==> config.mk <==
export PLATFORM = asap7
export DESIGN_NAME = alu_share_arbiter
export DESIGN_NICKNAME = d
export VERILOG_FILES = /design/src/rtl/alu_share_pkg.sv /design/src/rtl/alu_share_arbiter_rr.sv /design/src/rtl/alu_share_arbiter.sv
export SDC_FILE = /design/constraint.sdc
export NUM_CORES = 1
export LEC_CHECK = 0
export BUFFER_PORTS_ARGS = -buffer_cell BUFx2_ASAP7_75t_R
export CAP_MARGIN = 10
export CORE_MARGIN = 1.2
export CORE_UTILIZATION = 43
export CORNER = WC
export DETAILED_ROUTE_END_ITERATION = 8
export PLACE_DENSITY = 0.74
export RECOVER_POWER = 25
export SETUP_SLACK_MARGIN = 30.0
export SYNTH_ARGS = -nofsm -noshare
export SYNTH_HDL_FRONTEND = slang
export SYNTH_SLANG_ARGS = --single-unit
==> constraint.sdc <==
# times in ps, capacitances in fF
create_clock -name clk -period 410 [get_ports clk]
set_clock_uncertainty 15 [all_clocks]
set_input_delay 61.5 -clock clk [delete_from_list [all_inputs] [get_ports clk]]
set_output_delay 61.5 -clock clk [all_outputs]
set_load 1 [all_outputs]
==> src/rtl/alu_share_pkg.sv <==
// Shared definitions for the ALU sharing arbiter: op codes and width defaults.
package alu_share_pkg;

    localparam int DATA_WIDTH_DEF  = 32;
    localparam int OP_WIDTH_DEF    = 4;
    localparam int SHAMT_WIDTH_DEF = 5;

    localparam logic [3:0] OP_ADD = 4'b0000;
    localparam logic [3:0] OP_AND = 4'b0001;
    localparam logic [3:0] OP_JR  = 4'b0010;
    localparam logic [3:0] OP_NOR = 4'b0011;
    localparam logic [3:0] OP_OR  = 4'b0100;
    localparam logic [3:0] OP_SLL = 4'b0101;
    localparam logic [3:0] OP_SRL = 4'b0110;
    localparam logic [3:0] OP_SUB = 4'b0111;
    localparam logic [3:0] OP_BEQ = 4'b1000;
    localparam logic [3:0] OP_BNE = 4'b1001;
    localparam logic [3:0] OP_LUI = 4'b1010;
    localparam logic [3:0] OP_LW  = 4'b1011;
    localparam logic [3:0] OP_SW  = 4'b1100;
    localparam logic [3:0] OP_JAL = 4'b1111;

endpackage

==> src/rtl/alu_share_arbiter_rr.sv <==
// Two-way arbiter; remembers the last winner so a contested grant can alternate.
module rr_arbiter_2 #(
    parameter int FAIR = 1
) (
    input  logic       clk,
    input  logic       reset,
    input  logic [1:0] eligible,
    output logic [1:0] grant
);

    logic last_grant;

    always_comb begin
        grant = 2'b00;
        unique case (eligible)
            2'b01:   grant = 2'b01;
            2'b10:   grant = 2'b10;
            2'b11:   grant = (FAIR != 0 && !last_grant) ? 2'b10 : 2'b01;
            default: grant = 2'b00;
        endcase
    end

    // Reset value of 1 lets requester 0 win the first contest.
    always_ff @(posedge clk or negedge reset) begin
        if (!reset)
            last_grant <= 1'b1;
        else if (|grant)
            last_grant <= grant[1];
    end

endmodule

==> src/rtl/alu_share_arbiter.sv <==
// Shares one ALU between two requesters: arbitrate, register issue, buffer results.
module alu_share_arbiter
    import alu_share_pkg::*;
#(
    parameter int DATA_WIDTH  = DATA_WIDTH_DEF,
    parameter int OP_WIDTH    = OP_WIDTH_DEF,
    parameter int SHAMT_WIDTH = SHAMT_WIDTH_DEF,
    parameter int FAIR        = 1
) (
    input  logic                   clk,
    input  logic                   reset,
    input  logic [1:0]             req_valid,
    output logic [1:0]             req_ready,
    input  logic [OP_WIDTH-1:0]    req0_op,
    input  logic [OP_WIDTH-1:0]    req1_op,
    input  logic [DATA_WIDTH-1:0]  req0_a,
    input  logic [DATA_WIDTH-1:0]  req1_a,
    input  logic [DATA_WIDTH-1:0]  req0_b,
    input  logic [DATA_WIDTH-1:0]  req1_b,
    input  logic [DATA_WIDTH-1:0]  req0_c,
    input  logic [DATA_WIDTH-1:0]  req1_c,
    input  logic [SHAMT_WIDTH-1:0] req0_shamt,
    input  logic [SHAMT_WIDTH-1:0] req1_shamt,
    output logic [1:0]             rsp_valid,
    input  logic [1:0]             rsp_ready,
    output logic [DATA_WIDTH-1:0]  rsp0_result,
    output logic [DATA_WIDTH-1:0]  rsp1_result,
    output logic                   rsp0_zero,
    output logic                   rsp1_zero,
    output logic [OP_WIDTH-1:0]    alu_op,
    output logic [DATA_WIDTH-1:0]  alu_a,
    output logic [DATA_WIDTH-1:0]  alu_b,
    output logic [DATA_WIDTH-1:0]  alu_c,
    output logic [SHAMT_WIDTH-1:0] alu_shamt,
    input  logic [DATA_WIDTH-1:0]  alu_result,
    input  logic                   alu_zero,
    output logic                   busy
);

    logic                  issue_valid;
    logic                  issue_owner;
    logic [1:0]            capture;
    logic [1:0]            eligible;
    logic [1:0]            grant;
    logic [1:0]            rsp_full;
    logic [DATA_WIDTH-1:0] rsp_result [2];
    logic [1:0]            rsp_zero;

    // One outstanding op per requester: in the issue stage or in its buffer.
    assign capture  = issue_valid ? (issue_owner ? 2'b10 : 2'b01) : 2'b00;
    assign eligible = req_valid & ~rsp_full & ~capture;

    rr_arbiter_2 #(
        .FAIR(FAIR)
    ) u_arb (
        .clk      (clk),
        .reset    (reset),
        .eligible (eligible),
        .grant    (grant)
    );

    assign req_ready = grant;

    always_ff @(posedge clk or negedge reset) begin
        if (!reset) begin
            issue_valid <= 1'b0;
            issue_owner <= 1'b0;
            alu_op      <= '0;
            alu_a       <= '0;
            alu_b       <= '0;
            alu_c       <= '0;
            alu_shamt   <= '0;
        end else begin
            issue_valid <= |grant;
            if (grant[0]) begin
                issue_owner <= 1'b0;
                alu_op      <= req0_op;
                alu_a       <= req0_a;
                alu_b       <= req0_b;
                alu_c       <= req0_c;
                alu_shamt   <= req0_shamt;
            end else if (grant[1]) begin
                issue_owner <= 1'b1;
                alu_op      <= req1_op;
                alu_a       <= req1_a;
                alu_b       <= req1_b;
                alu_c       <= req1_c;
                alu_shamt   <= req1_shamt;
            end
        end
    end

    always_ff @(posedge clk or negedge reset) begin
        if (!reset) begin
            rsp_full      <= 2'b00;
            rsp_zero      <= 2'b00;
            rsp_result[0] <= '0;
            rsp_result[1] <= '0;
        end else begin
            for (int i = 0; i < 2; i++) begin
                if (capture[i]) begin
                    rsp_full[i]   <= 1'b1;
                    rsp_result[i] <= alu_result;
                    rsp_zero[i]   <= alu_zero;
                end else if (rsp_ready[i]) begin
                    rsp_full[i] <= 1'b0;
                end
            end
        end
    end

    assign rsp_valid   = rsp_full;
    assign rsp0_result = rsp_result[0];
    assign rsp1_result = rsp_result[1];
    assign rsp0_zero   = rsp_zero[0];
    assign rsp1_zero   = rsp_zero[1];
    assign busy        = issue_valid | (|rsp_full);

endmodule

* Yosys cells after proc, flatten, opt, wreduce, memory -nomap -nowiden
Cells that the tools add are included. Widths: inputs -> output; s select.
Cells by class: add/subtract/negate cells 0, $mul 0, div/mod/pow operators 0, order comparisons 0, equal/unequal tests 3, shifts and indexed selects 0, mux-type cells 20, bitwise gates (word level) 5, reduce and logical (&&, ||, !) cells 5
Operators with widths (count):
- $mux 32 | 6
- $mux 5 | 2
- $mux 4 | 2
- $mux 1 | 6
- $mux 2 | 3
- $pmux 2 s3 | 1
- $reduce_bool 2->1 | 3
- $and 2x2->2 | 2
- $eq 2x2->1 const B | 2
- $not 2->2 | 2
- $reduce_or 2->1 | 2
- $eq 2x1->1 const B | 1
- $or 1x1->1 | 1
Storage, ports and cells: flip-flop bits (word level) 176, latch bits 0, RAM bits 0, ROM bits 0, bits of input ports 249, output and inout port bits 176, word-level logic and storage cells 47, memories kept 0

* Depth between registers and ports, before layout
Gate-level depths: netlist of the first run.
depth in word-level cells 8, mapped depth 7, mapped depth without buffers 4

* Cells and area by module
Synthesis of the first run repeated with hierarchy kept, for this count alone.
Unflattened totals: cells, all modules 987, area total of the unflattened synthesis 132.401 µm²
By module, submodules not included:
- alu_share_arbiter | times used 1, cells each 979, area an instance 131.439 µm², sequential area each 66.339 µm²
- rr_arbiter_2 | times used 1, cells each 8, area an instance 0.962 µm², sequential area each 0.379 µm²

* Worst setup path before layout of the first run
Ideal clock, no wire load.
path type register -> register, start point register issue_valid, end point register alu_a[0], data arrival time 389.7 ps, required time 359.4 ps, setup slack -30.3 ps, stages on the path, launching flop included 8, path buffers 3, period minus slack after synthesis 440.3 ps, cells stage by stage DFFASRHQNx1 -> OR2x2 -> BUFx6f -> AND3x2 -> NAND2x1 -> BUFx3 -> BUFx3 -> OA222x2
Between the ends: longest elaborated chain between the ends 6
Ends and longest elaborated chain:
- start, declared | line alu_share_arbiter.sv:40 | logic issue_valid;
- start signal, assigned | line alu_share_arbiter.sv:74 | issue_valid <= |grant;
- $mux 2 (*) | line alu_share_arbiter.sv:50 | assign capture = issue_valid ? (issue_owner ? 2'b10 : 2'b01) : 2'b00;
- $not 2->2 (*) | line alu_share_arbiter.sv:51 | assign eligible = req_valid & ~rsp_full & ~capture;
- $and 2x2->2 (*) | line alu_share_arbiter.sv:51
- $eq 2x2->1 / $eq 2x1->1 (equally long branches) | line alu_share_arbiter_rr.sv:15 | unique case (eligible)
- $pmux 2 s3 (*) | line alu_share_arbiter_rr.sv:15
- $mux 32 / $reduce_bool 2->1 (equally long branches)
- end signal, assigned | line alu_share_arbiter.sv:78 | alu_a <= req0_a;
- end signal, assigned | line alu_share_arbiter.sv:85 | alu_a <= req1_a;
- end, declared | line alu_share_arbiter.sv:31 | output logic [DATA_WIDTH-1:0] alu_a,
Every way passes the cells marked *; elsewhere a longest branch is shown, timed or not. A chain may end at the register's enable or synchronous reset.

* Worst setup path in the final report of the first run
start point register issue_owner, end point output port req_ready[0]
Between the ends: longest elaborated chain between the ends 6
Ends and longest elaborated chain:
- start, declared | line alu_share_arbiter.sv:41 | logic issue_owner;
- start signal, assigned | line alu_share_arbiter.sv:67 | issue_owner <= 1'b0;
- start signal, assigned | line alu_share_arbiter.sv:76 | issue_owner <= 1'b0;
- start signal, assigned | line alu_share_arbiter.sv:83 | issue_owner <= 1'b1;
- $mux 2 (*) (2 in series) | line alu_share_arbiter.sv:50
- $not 2->2 (*) | line alu_share_arbiter.sv:51
- $and 2x2->2 (*) | line alu_share_arbiter.sv:51
- $eq 2x2->1 / $eq 2x1->1 (equally long branches) | line alu_share_arbiter_rr.sv:15
- $pmux 2 s3 (*) | line alu_share_arbiter_rr.sv:15
- end, declared | line alu_share_arbiter.sv:13 | output logic [1:0] req_ready,
Marked as above.

==> flow_summary.toml, run 1 <==
[global_routing]
grt_pass1_wl_mm = 5.838
grt_max_degree = 84
overflow = 0
first_global_vias = 10656
grt_use_total = 0.1357

[logic_synthesis]
synth-seq-area-share = 0.6043
yosys.cell_types.count = 21
synth-seq-cells = 176
ys.warnings.count = 1
synthCells = 661
postSynthAreaPerCell_sq_um = 0.1670
synthesis.area_sq_um = 110.4

[placement]
hpwl_mm = 2.672
gp_congestion = 0.5888
numPortBuffers = 424
postPlaceCellArea_sq_um = 152.3

[outcome]
status = "finished with violations"
violations = "slew limit, setup timing"

[worst_setup_path]
ff2ff_setup_slack_ps = -34
cp_num_buf_inv = 4
path_delay_family = "buffers and inverters"
crit_fanout = 6
worstSetupPathType = "register to output port"
endpoint_kind = "output port"
path_cells = "BUFx3 -> AO21x1 -> AO21x2 -> BUFx6f -> INVx3 -> BUFx6f"
crit_slowest_cell = "DFFASRHQNx1"
slowest_delay_ps = 96
critical_path_required_ps = 334
crit_top_cell = "BUFx6f"
cp.arrival_ps = 416
startpoint_type = "register"

[final_layout]
final_cell_area_sq_um = 199.5
final_util = 0.7998
layout_commonest_cell = "BUFx2"
areaGrowthSynthToFinish_pct = 80.72
layout_common_cells = "BUFx2 (950), DFFASRHQNx1 (176), TIEHIx1 (176)"
fillers = 958
fin_nets = 2050
drive_gt1_frac = 0.6498
antenna_cells = 0

[sta]
worstMarginPinSlew_ps = 614.0
max_slew_margin = -0.9187
hold_violations = 0
final_max_slew_viol_count = 84
fin_crit_ps = 492.7
setup_viol = 105
finalCritPeriodShare = 1.202
grt_setup_unrepaired = "true"
fmax_mhz = 2030
finalWorstSetupSlack_ps = -82.67

[power_and_ir_drop]
p_clk_frac = 0.138
swShare = 0.3502
p_sw_w = 0.0008252
leakage_nw = 2015
power_density_nw_per_um2 = 11810
p_comb_frac = 0.534
peakVddDrop_mv = 5.819
intPower_w = 0.001529
sequentialPowerShare = 0.329

[route]
vias_per_cell = 6.798
drc = 0
m3_length_mm = 2.422
dr_wl_m4_um = 805
avgRoutedWirePerCell_um = 2.544
firstDrtPassIters = 4
wl_m2_mm = 1.244
drtIter0Drc = 314
drtAntennaViolNets = 0
routed_wl_mm = 4.908
dr_total_vias = 13113

[hold_path]
hold_path_class = "input pin to register"

[clock_tree]
ctsRootBufferMaster = "BUFx4"
clk_pin_slew_ps = 27
h-tree-depth = 4
cts_buffers = 17
worstSkewPairLatency_ps = 125
cts_tree = "done"
clk_path_buf_depth = 2
cts.sinks = 176

[floorplan]
die_w_um = 18.42
die_area_sq_um = 339.4
io-pin-count = 425
start_util = 0.4425
core_area_sq_um = 249.5
die_h_um = 18.42
rows = 58

[flow_run]
drv_cap = 0
-- layer usage --
| layer | up-vias | share of wire | global-route usage |
|---|---|---|---|
| M7 | - | 0.00081 | 0 |
| M6 | 2 | 0 | 0 |
| M5 | 6 | 0.088 | 0.06808 |
| M4 | 358 | 0.16 | 0.06856 |
| M3 | 1677 | 0.49 | 0.2648 |
| M2 | 6671 | 0.25 | 0.2718 |
| M1 | 4399 | - | - |
-- cells by family after synthesis --
kind of cell,synth area share
other cells,0.0003962
compound gates,0.2262
flops,0.6043
buf+inv,0.1090
simple gates,0.06009
-- power groups by stage --
stage / logic (W) / clock network (W) / registers [W]
6_report: 0.00126 / 0.000324 / 0.000774
5_1_grt: 0.00130 / 0.000335 / 0.000782
4_1_cts: 0.00113 / 0.000319 / 0.000765
3_5_place_dp: 0.00105 / 0 / 0.000774
3_3_place_gp: 0.00104 / 0 / 0.000771
2_1_floorplan: 0.000710 / 0 / 0.000770
-- state kept, by name, indices dropped and copies added (netlist names) --
name,flops
alu_shamt,5
alu_op,4
alu_c,32
issue_owner,1
rsp1_result,32
rsp0_result,32
alu_a,32
issue_valid,1
rsp_zero,2
u_arb.last_grant,1
rsp_valid,2
alu_b,32
-- final cells by class --
cell class	count	area, sq um	share of cell area
Clock inverter	12	2.070	0.01038
Inverter	179	7.946	0.03983
Sequential cell	176	66.72	0.3344
Timing Repair Buffer	997	76.31	0.3825
Multi-Input combinational cell	254	31.77	0.1592
Tap cell	116	3.383	0.01695
Tie cell	176	7.698	0.03859
Clock buffer	19	3.616	0.01812
-- per-stage QoR --
step | std cells | hold slack [ps] | power (W) | setup TNS, ps | setup WS [ps]
2_1_floorplan | 836 | 3.658 | 0.001480 | -503.7 | -12.24
3_3_place_gp | 1363 | 64.22 | 0.001810 | 0 | 6.020
3_5_place_dp | 1363 | 63.45 | 0.001820 | 0 | 0.7299
4_1_cts | 1688 | -43.41 | 0.002219 | -1875 | -96.96
5_1_grt | 1929 | -0.1858 | 0.002418 | -2332 | -97.23
6_report | 1929 | 3.036 | 0.002356 | -1735 | -82.67
-- final timing paths --
check                                        end            start  cells past startpoint
worst min-delay path             rsp1_result[26]   alu_result[26]                      4
min in group asynchronous              alu_b[31]            reset                      4
worst min register to register   rsp0_result[27]  rsp0_result[27]                      2
worst max register to register         alu_a[12]      issue_valid                      8
max in group asynchronous       u_arb.last_grant            reset                      4
worst max-delay path                req_ready[0]      issue_owner                      6
-- cell usage after synthesis (all sizes together) --
master     instances  share of area
TIEHI              1        0.00040
OA222            105           0.17
NAND2              3         0.0029
DFFASRHQN        176           0.60
OR2                1        0.00079
BUF               51          0.038
INV              179          0.071
NOR2               1        0.00079
OR3                1        0.00079
AO33               1         0.0013
AO21              71          0.056
OAI21              2         0.0021
AND3              35          0.028
AND2              34          0.027
-- worst register-to-register path: cells and delay by family (launching register included) --
family / cells / stage delay (ps)
flip-flops: 1 / 94
buffers and inverters: 5 / 178
AO/OA/AOI/OAI: 3 / 124
-- what timing repair did --
item                       4_1_cts  5_1_grt
pin swaps                        5        5
hold buffers                   283      227
gates cloned                     5        5
setup endpoints to repair      174      133
hold endpoints to repair       257      123
setup buffers                    6        9
Note: power is estimated with default switching activity, not from simulation.
==> run 2, diff against run 1 <==
--- a/config.mk
+++ b/config.mk
@@ -8,7 +8,7 @@
 export BUFFER_PORTS_ARGS = -buffer_cell BUFx2_ASAP7_75t_R
 export CAP_MARGIN = 10
 export CORE_MARGIN = 1.2
-export CORE_UTILIZATION = 43
+export CORE_UTILIZATION = 45
 export CORNER = WC
 export DETAILED_ROUTE_END_ITERATION = 8
 export PLACE_DENSITY = 0.74
@@ -16,4 +16,6 @@
 export SETUP_SLACK_MARGIN = 30.0
 export SYNTH_ARGS = -nofsm -noshare
 export SYNTH_HDL_FRONTEND = slang
+export SYNTH_HIERARCHICAL = 1
+export SYNTH_MINIMUM_KEEP_SIZE = 0
 export SYNTH_SLANG_ARGS = --single-unit
==> constraint.sdc (replaced) <==
# times in ps, capacitances in fF
create_clock -name clk -period 410 [get_ports clk]
set_clock_uncertainty 15 [all_clocks]
set_input_delay 61.5 -clock clk [delete_from_list [all_inputs] [get_ports clk]]
set_output_delay 61.5 -clock clk [all_outputs]
set_load 2 [all_outputs]
==> run 2 against run 1 <==
  * The flow still finishes with violations (slew limit, setup timing)
  * Combinational power increased by 58%
  * Hold slack improved by 2.8 ps
  * Utilization increased by 1.2 points
  * Fmax decreased by 5.3%
  * Cell area increased by 16%
  * Power increased by 35%
  * Die area increased by 13%
  * Sequential power increased by 13%
  * Global-route usage decreased by 0.40 points
  * Area after synthesis increased by 20%
  * Critical path depth unchanged
  * Clock-buffer cell count increased by 3
  * Largest cell class unchanged
  * Largest power group unchanged
==> flow_summary.toml, run 2 <==
[power_and_ir_drop]
p_sw_w = 0.001192
leakage_nw = 2829
intPower_w = 0.001998
total_power_w = 0.003192
sequentialPowerShare = 0.274
power_density_nw_per_um2 = 13770
swShare = 0.3734
peakVddDrop_mv = 6.576
p_clk_frac = 0.102
p_comb_frac = 0.623

[hold_path]
hold_path_class = "input pin to register"

[worst_setup_path]
endpoint_kind = "output port"
worstSetupStartpoint = "issue_valid"
timing.rr.end = "alu_c[13]"
critical_path_required_ps = 334
cp.arrival_ps = 444
worstSetupPathType = "register to output port"
startpoint_type = "register"
r2r_start = "issue_valid"
r2r_cells = 11
cp-endpoint = "req_ready[1]"
crit_fanout = 3
ff2ff_setup_slack_ps = -107

[sta]
fmax_mhz = 1922
finalWorstSetupSlack_ps = -110.4
hold_violations = 0
worstMarginPinSlew_ps = 576.2
setup_viol = 131
finalCritPeriodShare = 1.269
grt_setup_unrepaired = "true"
max_slew_margin = -0.8007
fin_crit_ps = 520.4
finalSetupTns_ps = -10444
final_max_slew_viol_count = 81

[logic_synthesis]
ys.warnings.count = 33
yosysTopAreaCellShare = 0.5039
synth-seq-cells = 176
synth-async-reset-ratio = 1.000
yosys_most_used_dff = "DFFASRHQNx1"
synthTopCellsByCount = "INVx1 (177), DFFASRHQNx1 (176), NOR2x1 (137)"
yosys.cell_types.count = 22
synthTopCellsByArea = "DFFASRHQNx1 (50%), NOR2x1 (9.1%), OA21x2 (8.2%)"
synth.most_common_cell = "INVx1"
postSynthAreaPerCell_sq_um = 0.1341
yosys.area.top_type = "DFFASRHQNx1"
synthCells = 987
synthesis.area_sq_um = 132.4
synth-seq-area-share = 0.5039

[placement]
postPlaceCellArea_sq_um = 174.2
numPortBuffers = 424
placed_cells = 1694
gp_congestion = 0.5902
hpwl_mm = 2.936

[clock_tree]
ctsRootBufferMaster = "BUFx4"
worstSkewPairLatency_ps = 128
cts.sinks = 176
clk_pin_slew_ps = 26
cts_tree = "done"
cts_buffers = 17
h-tree-depth = 4
clk_path_buf_depth = 2

[final_layout]
final_cells = 2194
antenna_cells = 0
fin_nets = 2306
layout_commonest_cell = "BUFx2"
final_util = 0.8116
drive_gt1_frac = 0.6005
areaGrowthSynthToFinish_pct = 75.10
layout_common_cells = "BUFx2 (836), DFFASRHQNx1 (176), TIEHIx1 (176)"
final_cell_area_sq_um = 231.8

[floorplan]
die_area_sq_um = 382.3
core_area_sq_um = 285.7
rows = 62
start_util = 0.4635
die_h_um = 19.55
io-pin-count = 425
die_w_um = 19.55

[route]
vias_per_cell = 6.567
firstDrtPassIters = 4
avgRoutedWirePerCell_um = 2.395
drc = 0
drtIter0Drc = 356
drtAntennaViolNets = 0
dr_total_vias = 14409
routed_wl_mm = 5.255

[outcome]
violations = "slew limit, setup timing"
status = "finished with violations"

[global_routing]
first_global_vias = 12253
grt_max_degree = 81
overflow = 0
grt_pass1_wl_mm = 6.455
grt_use_total = 0.1317

[flow_run]
drv_cap = 0
run 2: cell families after synthesis:
logic type,Yosys count,synth area share
simple gates,388,0.2577
buf+inv,244,0.1074
compound gates,177,0.1304
flops,176,0.5039
other cells,2,0.0006607
run 2: final cells by class:
type	count	area [sq um]
clock buffers	22	4.039
repair buffers	941	81.37
flip-flops and latches	176	66.72
well taps	124	3.616
multi-input cells	565	59.22
tie cells	176	7.698
fillers	999	53.81
clock inverters	10	1.152
inverters	180	8.019
run 2: routing by layer:
layer	global-route usage	share of wire	up-vias	wire, um
M1	-	-	5008	-
M2	0.2800	0.28	7481	1480
M3	0.2566	0.49	1652	2601
M4	0.06392	0.17	264	881
M5	0.04973	0.055	2	291
M6	0	0	2	0
M7	0	0.00019	-	1
run 2: power by group through the flow:
stage / logic, W / clock network, W / registers (W)
after detailed placement: 0.00147 / 0 / 0.000857
after global routing: 0.00205 / 0.000340 / 0.000884
after CTS: 0.00160 / 0.000326 / 0.000853
final: 0.00199 / 0.000326 / 0.000876
after floorplan: 0.00112 / 0 / 0.000840
after global placement: 0.00145 / 0 / 0.000859
run 2: repair_timing:
| item | 4_1_cts | 5_1_grt |
|---|---|---|
| pin swaps | 2 | 110 |
| endpoints found under the setup margin | 161 | 192 |
| hold buffers | 295 | 90 |
| cloned | 8 | 29 |
| endpoints found under the hold margin | 255 | 90 |
| setup buffers | 9 | 37 |
run 2: stage by stage:
| stage | hold WS, ps | setup WS (ps) |
|---|---|---|
| floorplan | 3.658 | -67.44 |
| global placement | 64.63 | -43.90 |
| detailed placement | 65.13 | -48.94 |
| CTS | 0.1289 | -112.3 |
| global route | -1.621 | -125.7 |
| finish | 5.829 | -110.4 |
run 2: worst min-delay path by stage:
stage               slack (ps)          endpoint    startpoint  cells past startpoint
floorplan                    4  u_arb/last_grant         reset                      0
global placement            65      rsp_valid[0]  rsp_ready[0]                      2
detailed placement          65      rsp_valid[0]  rsp_ready[0]                      2
CTS                        0.1          alu_a[0]     req0_a[0]                      4
global route                -2         alu_c[17]    req0_c[17]                      4
finish                       6         alu_c[28]    req0_c[28]                      4
run 2: critical path, stage by stage (launching register included):
cell	delay, ps
DFFASRHQNx1	101
BUFx3	39
OA211x2	54
BUFx6f	30
AND2x6	38
BUFx12f	29
BUFx6f	25
==> run 3, diff against run 2 <==
--- a/config.mk
+++ b/config.mk
@@ -5,10 +5,13 @@
 export SDC_FILE = /design/constraint.sdc
 export NUM_CORES = 1
 export LEC_CHECK = 0
+export ABC_AREA = 1
 export BUFFER_PORTS_ARGS = -buffer_cell BUFx2_ASAP7_75t_R
 export CAP_MARGIN = 10
+export CELL_PAD_IN_SITES_DETAIL_PLACEMENT = 2
+export CELL_PAD_IN_SITES_GLOBAL_PLACEMENT = 2
 export CORE_MARGIN = 1.2
-export CORE_UTILIZATION = 45
+export CORE_UTILIZATION = 28
 export CORNER = WC
 export DETAILED_ROUTE_END_ITERATION = 8
 export PLACE_DENSITY = 0.74
==> run 3 against run 2 <==
  * The flow still finishes with violations (slew limit, setup timing)
  * Area after synthesis grew 4.4%
  * Critical path depth up 3
  * Sequential cell count unchanged
  * Combinational power about the same
  * Hold slack improved by 2.7 ps
  * Cell area grew 0.40%
  * Clock power rose by 33%
  * Setup slack better by 12 ps
  * Largest cell class unchanged
==> flow_summary.toml, run 3 <==
[outcome]
status = "finished with violations"
violations = "slew limit, setup timing"

[sta]
max_slew_margin = -0.3869
hold-worst-slack_ps = 8.556
setup_viol = 109
hold_violations = 0
fmax_mhz = 1968
grt_setup_unrepaired = "true"
worstMarginPinSlew_ps = 443.8
fin_crit_ps = 508.1
final_max_slew_viol_count = 60
finalWorstSetupSlack_ps = -98.12
finalCritPeriodShare = 1.239

[final_layout]
layout_common_cells = "BUFx2 (864), NAND2x1 (210), INVx1 (203)"
antenna_cells = 0
fin_nets = 2334
areaGrowthSynthToFinish_pct = 68.43
drive_gt1_frac = 0.5508
layout_commonest_cell = "BUFx2"
final_cell_area_sq_um = 232.8

[hold_path]
holdPathStages = 5
worstHoldStart = "req1_c[0]"
hold_path_class = "input pin to register"
holdPathEnd = "alu_c[0]"

[route]
drtIter0Drc = 163
firstDrtPassIters = 3
avgRoutedWirePerCell_um = 2.784
drtAntennaViolNets = 0
routed_wl_mm = 6.289
drc = 0
dr_total_vias = 13622
vias_per_cell = 6.030

[power_and_ir_drop]
sequentialPowerShare = 0.246
intPower_w = 0.001849
swShare = 0.4227
p_comb_frac = 0.618
p_sw_w = 0.001356
power_density_nw_per_um2 = 13780
leakage_nw = 2537
p_clk_frac = 0.135
peakVddDrop_mv = 4.166

[worst_setup_path]
worstSetupPathType = "register to register"
cp.arrival_ps = 575
r2r_start = "rsp_valid[1]"
startpoint_type = "register"
critical_path_required_ps = 477
r2r_cells = 9
timing.rr.end = "alu_c[16]"
endpoint_kind = "register"
ff2ff_setup_slack_ps = -98
crit_fanout = 53

[logic_synthesis]
synth-async-reset-ratio = 1.000
postSynthAreaPerCell_sq_um = 0.1376
synth_comb_area_leader = "simple AND/OR/NAND/NOR gates"
synth-seq-area-share = 0.4828
synth.most_common_cell = "NAND2x1"
synthesis.area_sq_um = 138.2
synth_compound_area_frac = 0.1492
yosys.area_share.simple = 0.2644
yosys_most_used_dff = "DFFASRHQNx1"
yosysTopAreaCellShare = 0.4828
synth-xor-area-share = 0
synthTopCellsByArea = "DFFASRHQNx1 (48%), NAND2x1 (15%), AOI21x1 (8.9%)"
yosys.area.top_type = "DFFASRHQNx1"
synth_adder_area_share = 0
synthCells = 1004
ys.warnings.count = 33
synth-seq-cells = 176
yosys.cell_types.count = 20
synthTopCellsByCount = "NAND2x1 (238), INVx1 (211), DFFASRHQNx1 (176)"

[clock_tree]
worstSkewPairLatency_ps = 118
cts.sinks = 176
cts_buffers = 17
cts_tree = "done"
clk_pin_slew_ps = 22
h-tree-depth = 4
ctsRootBufferMaster = "BUFx8"
clk_path_buf_depth = 2

[placement]
hpwl_mm = 3.410
postPlaceCellArea_sq_um = 182.1
numPortBuffers = 424
place_ws_ps = -63.75
gp_congestion = 0.5520

[global_routing]
grt_use_total = 0.1140
first_global_vias = 13521
grt_pass1_wl_mm = 8.437
overflow = 0
grt_max_degree = 60

[floorplan]
die_area_sq_um = 605.9
start_util = 0.2854
die_h_um = 24.62
core_area_sq_um = 484.2
rows = 81
die_w_um = 24.62
io-pin-count = 425

[flow_run]
drv_cap = 0
run 3: cell count changes after synthesis, moves of 38 or more:
cell | previous run | this run
NAND2x1 | 1 | 238
NOR2x1 | 137 | 1
OA21x2 | 106 | 0
AOI21x1 | 1 | 106
OR3x1 | 104 | 1
OAI21x1 | 1 | 69
AO21x1 | 67 | 1
NAND2x2 | 2 | 40
run 3: through the flow:
stage	power, W	utilization	instances	TNS, ps
after floorplan	0.001921	-	1178	-9527
after global placement	0.002308	0.3761	1764	-4821
after detailed placement	0.002327	0.3761	1764	-5519
after CTS	0.003069	0.4650	2188	-8360
after global routing	0.003328	0.4807	2259	-10169
final	0.003207	0.4807	2259	-8846
run 3: worst max-delay path by stage:
stage / cells after the start / to / start
global route: 9 / alu_c[17] / issue_valid
global placement: 9 / alu_a[10] / issue_valid
finish: 9 / alu_c[16] / rsp_valid[1]
CTS: 5 / req_ready[0] / issue_valid
floorplan: 11 / alu_a[0] / issue_valid
detailed placement: 9 / alu_a[15] / issue_valid
run 3: logic make-up after synthesis:
kind of cell,after synthesis
buffers and inverters,260
AO/OA/AOI/OAI,177
other,2
flip-flops,176
AND/OR/NAND/NOR,389
run 3: per-layer routing:
layer	track usage	up-vias	wire length [um]
M2	0.2159	7581	2105
M4	0.05255	265	586
M6	0	0	0
M5	0.04003	0	311
M7	0	-	0
M1	-	4927	-
M3	0.2477	849	3286
run 3: timing repair:
action                                  4_1_cts  5_1_grt
pin swaps                                     5       19
hold buffers                                365       54
cloned                                       10        8
endpoints found under the hold margin       233       54
setup buffers                                19        9
endpoints found under the setup margin      152      178
run 3: area by class of cell:
| type | instances | area [sq um] |
|---|---|---|
| Clock buffer | 22 | 6.065 |
| Clock inverter | 9 | 1.108 |
| Fill cell | 3372 | 251.4 |
| Inverter | 211 | 9.375 |
| Multi-Input combinational cell | 567 | 59.17 |
| Sequential cell | 176 | 66.72 |
| Tap cell | 162 | 4.724 |
| Tie cell | 176 | 7.698 |
| Timing Repair Buffer | 936 | 77.90 |
run 3: power groups by stage:
stage / registers (W) / logic, W / clock network [W]
6_report: 0.000790 / 0.00198 / 0.000434
5_1_grt: 0.000800 / 0.00207 / 0.000454
4_1_cts: 0.000780 / 0.00185 / 0.000442
3_5_place_dp: 0.000788 / 0.00154 / 0
3_3_place_gp: 0.000782 / 0.00153 / 0
2_1_floorplan: 0.000777 / 0.00114 / 0
run 3: critical path, stage by stage (launching register included):
cell and delay [ps]:
DFFASRHQNx1 97, OA211x2 73, NAND2x2 26, AND2x4 39
BUFx3 30, BUFx12f 29, BUFx12f 30, AND2x2 52
AOI21x1 20, NAND2x1 20
